`config.mk`:
```
export PLATFORM = ihp-sg13g2
export DESIGN_NAME = window_gen
export DESIGN_NICKNAME = d
export VERILOG_FILES = /design/src/rtl/window_pkg.sv /design/src/rtl/window_gen_column_shift.sv /design/src/rtl/window_gen.sv
export SDC_FILE = /design/constraint.sdc
export NUM_CORES = 1
export LEC_CHECK = 0
export BUFFER_PORTS_ARGS = -buffer_cell sg13g2_buf_2
export CAP_MARGIN = 0
export CORE_UTILIZATION = 40
export CTS_CLUSTER_DIAMETER = 150
export DETAILED_ROUTE_END_ITERATION = 16
export PLACE_DENSITY_LB_ADDON = 0.08
export SETUP_SLACK_MARGIN = 0.4
export SLEW_MARGIN = 25
export SYNTH_ARGS = -nofsm -noshare
export SYNTH_HDL_FRONTEND = slang
export SYNTH_SLANG_ARGS = --single-unit
```
`constraint.sdc`:
```
create_clock -name clk -period 2 [get_ports clk]
set_input_delay 0.1 -clock clk [delete_from_list [all_inputs] [get_ports clk]]
set_output_delay 0.1 -clock clk [all_outputs]
set_load 0.005 [all_outputs]
```
`src/rtl/window_pkg.sv`:
```
// window_pkg: shared helpers for the window generator.
//   clogb2  - ceil(log2(value)); 0 for value <= 1
//   state_t - per-row fill/run state encoding
//   pix_lsb - bit offset of pixel (r,c) in a row-major packed window
package window_pkg;

    typedef enum logic {FILL, RUN} state_t;

    function automatic int clogb2(input int value);
        int r;
        r = 0;
        while ((1 << r) < value) r = r + 1;
        return r;
    endfunction

    function automatic int pix_lsb(input int r, input int c, input int cols, input int data_width);
        return (r * cols + c) * data_width;
    endfunction

endpackage

```
`src/rtl/window_gen_column_shift.sv`:
```
// column_shift: column history for the window generator.
//   clk, rst  - clock, synchronous active-high clear of the history
//   shift_en  - accept col_in into the history
//   col_in    - aligned column, lane r at [r*DATA_WIDTH +: DATA_WIDTH]
//   win_nxt   - window as it stands once col_in is accepted (column 0 = col_in)
// Only LINE_NUM-1 past columns are stored: the newest column arrives on col_in
// and the caller's output register completes the LINE_NUM x LINE_NUM array.
module column_shift
    import window_pkg::*;
#(
    parameter int DATA_WIDTH = 14,
    parameter int LINE_NUM   = 3
) (
    input  logic                                     clk,
    input  logic                                     rst,
    input  logic                                     shift_en,
    input  logic [DATA_WIDTH*LINE_NUM-1:0]           col_in,
    output logic [DATA_WIDTH*LINE_NUM*LINE_NUM-1:0]  win_nxt
);

    localparam int HC = LINE_NUM - 1;

    logic [DATA_WIDTH*LINE_NUM*HC-1:0] hist;

    for (genvar r = 0; r < LINE_NUM; r++) begin : g_row
        for (genvar c = 0; c < LINE_NUM; c++) begin : g_col
            if (c == 0) begin : g_new
                assign win_nxt[pix_lsb(r, c, LINE_NUM, DATA_WIDTH) +: DATA_WIDTH] =
                    col_in[r*DATA_WIDTH +: DATA_WIDTH];
            end else begin : g_old
                assign win_nxt[pix_lsb(r, c, LINE_NUM, DATA_WIDTH) +: DATA_WIDTH] =
                    hist[pix_lsb(r, c - 1, HC, DATA_WIDTH) +: DATA_WIDTH];
            end
        end
    end

    always_ff @(posedge clk) begin
        if (rst) begin
            hist <= '0;
        end else if (shift_en) begin
            for (int r = 0; r < LINE_NUM; r++)
                for (int c = 0; c < HC; c++)
                    hist[pix_lsb(r, c, HC, DATA_WIDTH) +: DATA_WIDTH] <=
                        win_nxt[pix_lsb(r, c, LINE_NUM, DATA_WIDTH) +: DATA_WIDTH];
        end
    end

endmodule

```
`src/rtl/window_gen.sv`:
```
// window_gen: turns aligned columns into registered LINE_NUM x LINE_NUM windows.
//   clk, rst   - clock, synchronous active-high reset
//   col_in     - aligned column, lane r at [r*DATA_WIDTH +: DATA_WIDTH]
//   col_valid  - col_in accepted this cycle (no backpressure)
//   win_out    - window, pixel (r,c) at [(r*LINE_NUM+c)*DATA_WIDTH +: DATA_WIDTH], c=0 newest
//   win_valid  - one-cycle strobe per window fully inside the image
//   win_x, win_y, eol, eof - window coordinates and row/frame end flags,
//                present only when WINDOW_GEN_COORD_EN is defined
module window_gen
    import window_pkg::*;
#(
    parameter int DATA_WIDTH   = 14,
    parameter int LINE_NUM     = 3,
    parameter int IMAGE_WIDTH  = 128,
    parameter int IMAGE_HEIGHT = 128
) (
    input  logic                                     clk,
    input  logic                                     rst,
    input  logic [DATA_WIDTH*LINE_NUM-1:0]           col_in,
    input  logic                                     col_valid,
    output logic [DATA_WIDTH*LINE_NUM*LINE_NUM-1:0]  win_out,
`ifdef WINDOW_GEN_COORD_EN
    output logic [clogb2(IMAGE_WIDTH)-1:0]           win_x,
    output logic [clogb2(IMAGE_HEIGHT)-1:0]          win_y,
    output logic                                     eol,
    output logic                                     eof,
`endif
    output logic                                     win_valid
);

    localparam int CW = clogb2(IMAGE_WIDTH - 1) + 1;

    logic [CW-1:0]                              col_cnt;
    state_t                                     state, state_nxt;
    logic                                       last_col, emit;
    logic [DATA_WIDTH*LINE_NUM*LINE_NUM-1:0]    win_nxt;

    column_shift #(
        .DATA_WIDTH (DATA_WIDTH),
        .LINE_NUM   (LINE_NUM)
    ) u_shift (
        .clk      (clk),
        .rst      (rst),
        .shift_en (col_valid),
        .col_in   (col_in),
        .win_nxt  (win_nxt)
    );

    assign last_col = col_cnt == CW'(IMAGE_WIDTH - 1);

    // The column that completes the first window of a row emits while still in FILL.
    always_comb begin
        emit      = col_valid && (state == RUN || col_cnt == CW'(LINE_NUM - 1));
        state_nxt = !col_valid ? state : last_col ? FILL : emit ? RUN : state;
    end

    always_ff @(posedge clk) begin
        if (rst) begin
            state     <= FILL;
            col_cnt   <= '0;
            win_valid <= 1'b0;
            win_out   <= '0;
        end else begin
            state     <= state_nxt;
            win_valid <= emit;
            if (col_valid)
                col_cnt <= last_col ? '0 : col_cnt + 1'b1;
            if (emit)
                win_out <= win_nxt;
        end
    end

`ifdef WINDOW_GEN_COORD_EN
    localparam int ROWS = IMAGE_HEIGHT - LINE_NUM + 1;
    localparam int RW   = clogb2(ROWS - 1) + 1;
    localparam int XW   = clogb2(IMAGE_WIDTH);
    localparam int YW   = clogb2(IMAGE_HEIGHT);

    logic [RW-1:0] row_cnt;
    logic          last_row;

    assign last_row = row_cnt == RW'(ROWS - 1);

    always_ff @(posedge clk) begin
        if (rst) begin
            row_cnt <= '0;
            win_x   <= '0;
            win_y   <= '0;
            eol     <= 1'b0;
            eof     <= 1'b0;
        end else begin
            eol <= emit && last_col;
            eof <= emit && last_col && last_row;
            if (col_valid && last_col)
                row_cnt <= last_row ? '0 : row_cnt + 1'b1;
            if (emit) begin
                win_x <= XW'(col_cnt);
                win_y <= YW'(row_cnt);
            end
        end
    end
`endif

endmodule

```
==> impl_metrics.csv, run 1 <==
group,metric,value,unit
sta,fmax,0.675,GHz
route,drtPass1Iterations,4,
logic_synthesis,netlist_instances,1517,
logic_synthesis,synth-seq-cells,220,
clock_tree,cts_buffers,33,
floorplan,start_util,40.4,%
place,gp_congestion,0.514,
place,io_buffers,171,
sta,slew_headroom,87.1,%
clock_tree,insertion_delay,0.31,ns
global_route,grt_pass1_wl,81700,um
global_route,grt_overflow,0,
power,power_density,371,mW/mm2
logic_synthesis,synth_area,0.0230,mm2
global_route,grt_max_degree,9,
sta,finalCritPeriodShare,74.0,%
cells_and_area,area_delta_synth_final,25.0,%
worst_setup_path,critPathLaunchType,"register",
sta,tns,0,ns
sta,fin_ws,0.519,ns
cells_and_area,diodes,0,
sta,finalHoldViolations,0,
clock_tree,clk_transition_reported_paths,0.03,ns
cells_and_area,multiInputGateArea,0.0101,mm2
floorplan,die_x,275,um
place,hpwl,40100,um
global_route,grt_pass1_vias,12333,
power,p_leak,1.89,uW
worst_setup_path,cp_max_fo,8,
logic_synthesis,synth.area.top_cells,"dfrbpq_1 47%, nand4_1 8.1%, or4_1 8.0%",
min_path,min_path_type,"input pin to register",
sta,setup_violations,0,
worst_setup_path,cp.required,2.18,ns
route,num_vias,12254,
logic_synthesis,yosysTopAreaCellShare,46.9,%
global_route,antenna_found_initial,0,
logic_synthesis,postSynthAreaPerCell,15.1,um2
power,peakVddDrop,15000,uV
route,wl_per_cell,25.1,um
global_route,track_usage,8.80,%
clock_tree,clock-sinks,220,
clock_tree,cts-root-buf,"buf_8",
sta,drv_fanout,0,
route,route.metal4.wl,1040,um
floorplan,die_height,275,um
clock_tree,htree_levels,2,
route,wl_metal3,23000,um
sta,fin_worst_skew,0.00724,ns
floorplan,taps,0,
logic_synthesis,ys_warn_count,1,
sta,drv_slew,0,
sta,rsz0062_at_grt,"yes",
sta,fin_crit,1.48,ns
logic_synthesis,synth_largest_area_cell,"dfrbpq_1",
route,drc,0,
worst_setup_path,worst-setup-path-type,"register to register",
job,drv_cap,0,
clock_tree,cts.path.max_buffers,3,
cells_and_area,nets,2116,
route,metal2_length,27900,um
cells_and_area,seqCellArea,0.0108,mm2
cells_and_area,fill_cells,3368,
route,routed_via_density,5.92,
clock_tree,cts_tree,"built",
route,wl,51900,um
logic_synthesis,synth_cell_types,23,
cells_and_area,drive_gt1_share,10.8,%
route,topRoutingLayerUsed,"Metal4",
logic_synthesis,seq_area_frac_synth,46.9,%
floorplan,fp.dieArea,0.0754,mm2
route,ant_nets,0,
floorplan,core_area,0.0569,mm2
place,place_ws,0.461,ns
route,drt_iter0_drc,672,
worst_setup_path,end_kind,"register",
floorplan,num_rows,63,
worst_setup_path,worstPathArrival,1.66,ns
sta,worst_slew_pin_slew,0.324,ns
clock_tree,postCtsSetupRepairBufs,0,
status,outcome,"finished, final reports clean",
floorplan,boundaryPins,172,
==> routing by layer <==
layer / vias up / GRT usage (%)
Metal2: 5603 / 22.1
Metal4: 0 / 0.0227
Metal3: 208 / 13.9
Metal5: - / 0
Metal1: 6443 / -
==> final cells by class <==
| type | instances | share of cell area [%] |
|---|---|---|
| Clock buffer | 33 | 4.83 |
| Clock inverter | 1 | 0.0379 |
| Multi-Input combinational cell | 996 | 35.1 |
| Inverter | 128 | 2.43 |
| Tie cell | 220 | 5.56 |
| Timing Repair Buffer | 472 | 14.5 |
| Sequential cell | 220 | 37.5 |
==> timing repair <==
action | in CTS | in global routing
hold buffers | 39 | 0
setup endpoints to repair | 0 | 39
hold endpoints to repair | 58 | 0
resized for setup | 0 | 4
==> cells in the mapped netlist (all sizes together) <==
master and number:
dfrbpq 220, buf 172, nand4 170, a21oi 168
inv 128, nand3 127, or4 127, nand2 87
nand2b 86, nor2b 83, nor3 83, nand3b 44
nor2 8, xor2 4, xnor2 3, and4 2
and2 1, and3 1, nor4 1, o21ai 1
tiehi 1
==> critical path, cell delays in order, from the launching register on <==
cell	delay (ns)
dfrbpq_1	0.21
or4_1	0.23
nor4_2	0.15
buf_2	0.17
buf_1	0.19
buf_1	0.19
nand4_1	0.15
nand4_1	0.07
==> through the flow <==
step	cell area (um2)	power, uW	instances	util, %	hold slack [ns]
6_report	28700	10600	2070	50.4	0.0130
5_1_grt	28700	11000	2070	50.4	0.00201
4_1_cts	28700	10700	2070	50.4	0.00165
3_5_place_dp	26700	7120	1997	46.9	0.293
3_3_place_gp	26700	7110	1997	46.9	0.292
2_1_floorplan	24600	6800	1736	-	0.210
==> registers in the layout, summed over array words and instances (netlist names) <==
register / cells
state: 1
u_shift.hist: 84
win_valid: 1
win_out: 126
col_cnt: 8
==> logic make-up (layout without fill, tap and decap cells) <==
group	Yosys count	after routing	share of synthesized area, %
buffers and inverters	300	634	9.15
AO/OA/AOI/OAI	169	169	6.67
XOR/XNOR	7	7	0.442
AND/OR/NAND/NOR	820	820	36.8
other	1	220	0.0316
flip-flops	220	220	46.9
==> layout by cell type, fill, tap and decap left out, types with 44 or more instances in the layout <==
| master | count |
|---|---|
| a21oi_1 | 168 |
| buf_1 | 245 |
| buf_2 | 184 |
| dfrbpq_1 | 220 |
| inv_1 | 128 |
| nand2_1 | 87 |
| nand2b_1 | 86 |
| nand3_1 | 127 |
| nand3b_1 | 44 |
| nand4_1 | 170 |
| nor2b_1 | 83 |
| nor3_1 | 83 |
| or4_1 | 127 |
| tiehi | 220 |
==> power by group <==
group / total [uW] / internal (uW) / switching (uW)
logic: 854 / 355 / 499
clock network: 3520 / 2210 / 1310
registers: 6270 / 6180 / 86.1
==> final timing paths <==
path | startpoint | end | slack [ns] | cells after the start
min | col_in[40] | u_shift.hist[68] | 0.01 | 3
max | col_cnt[3] | win_out[80] | 0.52 | 7
min reg2reg | col_cnt[7] | col_cnt[7] | 0.30 | 2
max reg2reg | col_cnt[3] | win_out[80] | 0.52 | 7
Power figures use the tool's default switching activity.
==> inputs of run 2 (changes only) <==
Clock period 2 ns to 1.4 ns, I/O delays scaled along.
==> run 2 against run 1 <==
Largest power group unchanged. Cell count grew 3.0%. Routed wire length increased by 1.6%. Critical path type unchanged. Power increased by 46%. Clock skew rose by 0.00065 ns.
==> impl_metrics.csv, run 2 (same netlist as run 1, synthesis figures left out) <==
group,metric,value,unit
status,outcome,"finished, final reports clean",
floorplan,die_height,275,um
cells_and_area,reg_top3,"win_out (126), u_shift.hist (84), col_cnt (8)",
sta,hold_slack,0.171,ns
worst_setup_path,reg2reg_slack,0.15,ns
sta,fin_crit,1.25,ns
worst_setup_path,critPathLaunchType,"register",
cells_and_area,area_delta_synth_final,34.6,%
floorplan,start_util,40.4,%
cells_and_area,nets,2179,
cells_and_area,drive_gt1_share,15.5,%
worst_setup_path,reg2reg_to,"win_out[118]",
route,drc,0,
route,wl,52800,um
cells_and_area,mostFrequentLayoutCells,"220 x tiehi, 218 x buf_2, 215 x dfrbpq_1",
sta,setup_violations,0,
clock_tree,htree_levels,2,
place,hpwl,40300,um
clock_tree,cts.path.max_buffers,3,
clock_tree,clock-sinks,220,
worst_setup_path,end_kind,"register",
power,power_density,504,mW/mm2
power,peakVddDrop,5910,uV
global_route,grt_overflow,0,
sta,slew_headroom,91.9,%
clock_tree,insertion_delay,0.31,ns
min_path,min_path_type,"input pin to register",
route,metal2_length,28600,um
worst_setup_path,r2r_cells,8,
sta,fmax,0.803,GHz
sta,drv_fanout,0,
cells_and_area,diodes,0,
cells_and_area,fill_cells,3196,
worst_setup_path,r2r-start,"col_cnt[4]",
global_route,grt_pass1_wl,83000,um
place,io_buffers,171,
route,ant_nets,0,
route,routed_via_density,5.80,
power,p_leak,1.83,uW
sta,finalHoldViolations,0,
clock_tree,cts-root-buf,"buf_8",
route,wl_per_cell,24.7,um
floorplan,fp.dieArea,0.0754,mm2
sta,drv_slew,0,
worst_setup_path,cp_max_fo,8,
sta,worst_slew_pin_slew,0.202,ns
clock_tree,cts_buffers,33,
route,num_vias,12374,
sta,tns,0,ns
worst_setup_path,worst-setup-path-type,"register to register",
sta,rsz0062_at_grt,"yes",
place,gp_congestion,0.515,
cells_and_area,largest_register_ffs,126,
global_route,grt_pass1_vias,12673,
route,drt_iter0_drc,633,
floorplan,core_area,0.0569,mm2
clock_tree,cts_tree,"built",
floorplan,die_x,275,um
route,wl_metal3,23200,um
clock_tree,clk_transition_reported_paths,0.03,ns
sta,fin_worst_skew,0.00790,ns
power,p_total,15600,uW
worst_setup_path,crit_path_start,"col_cnt[4]",
route,drtPass1Iterations,4,
global_route,grt_max_degree,9,
floorplan,boundaryPins,172,
worst_setup_path,worstPathArrival,1.40,ns
min_path,whs_path_depth,4,
route,route.metal4.wl,917,um
floorplan,taps,0,
cells_and_area,final_common_cell,"tiehi",
sta,finalCritPeriodShare,89.0,%
global_route,antenna_found_initial,0,
cells_and_area,top_register,"win_out",
global_route,track_usage,8.94,%
job,drv_cap,0,
floorplan,num_rows,63,
worst_setup_path,setup.worst_path.end,"win_out[118]",
worst_setup_path,cp.required,1.56,ns
==> run 2: what timing repair did <==
action	4_1_cts	5_1_grt
pin swaps	143	44
endpoints found under the hold margin	83	0
setup endpoints to repair	128	131
hold buffers	42	0
setup buffers	11	5
resized for setup	79	36
==> run 2: how the worst min path moves through the flow <==
stage / start / to
after floorplan: col_in[0] / u_shift.hist[0]
after global placement: col_in[0] / u_shift.hist[0]
after detailed placement: col_in[0] / u_shift.hist[0]
after CTS: rst / u_shift.hist[75]
after global routing: rst / u_shift.hist[52]
final: rst / u_shift.hist[54]
==> run 2: area by class of cell <==
type / count / area, um2 / share of cell area [%]
Timing Repair Buffer: 535 / 6340 / 20.5
Clock inverter: 1 / 10.9 / 0.0352
Clock buffer: 33 / 1390 / 4.49
Multi-Input combinational cell: 996 / 10100 / 32.7
Tie cell: 220 / 1600 / 5.16
Inverter: 128 / 697 / 2.25
Sequential cell: 220 / 10800 / 34.9
==> run 2: layer usage <==
metal | track usage, % | vias to the layer above | part of all wire, %
Metal5 | 0 | - | 0
Metal4 | 0.0907 | 0 | 1.7
Metal3 | 14.1 | 223 | 44
Metal2 | 22.4 | 5576 | 54
Metal1 | - | 6575 | -
==> run 2: metrics by stage <==
stage,util (%),std cells,area [um2],worst slack [ns]
CTS,53.5,2128,30500,0.137
global route,54.3,2133,30900,0.0773
detailed placement,48.3,2041,27500,-0.0641
floorplan,-,1736,24600,0.297
global placement,48.3,2039,27500,0.00372
finish,54.3,2133,30900,0.155
==> run 2: critical path: stages (launching register included) <==
cell and delay [ns]:
dfrbpq_2 0.18, or4_1 0.21, nor4_2 0.14, buf_8 0.15, buf_16 0.09, buf_16 0.07, buf_16 0.07, or4_1 0.07
nand4_1 0.12
==> run 2: report_power, final <==
group	total (uW)	switching [uW]	internal, uW
sequential	8960	124	8840
combinational	1610	772	834
clock	5020	1860	3160
total	15600	2760	12800
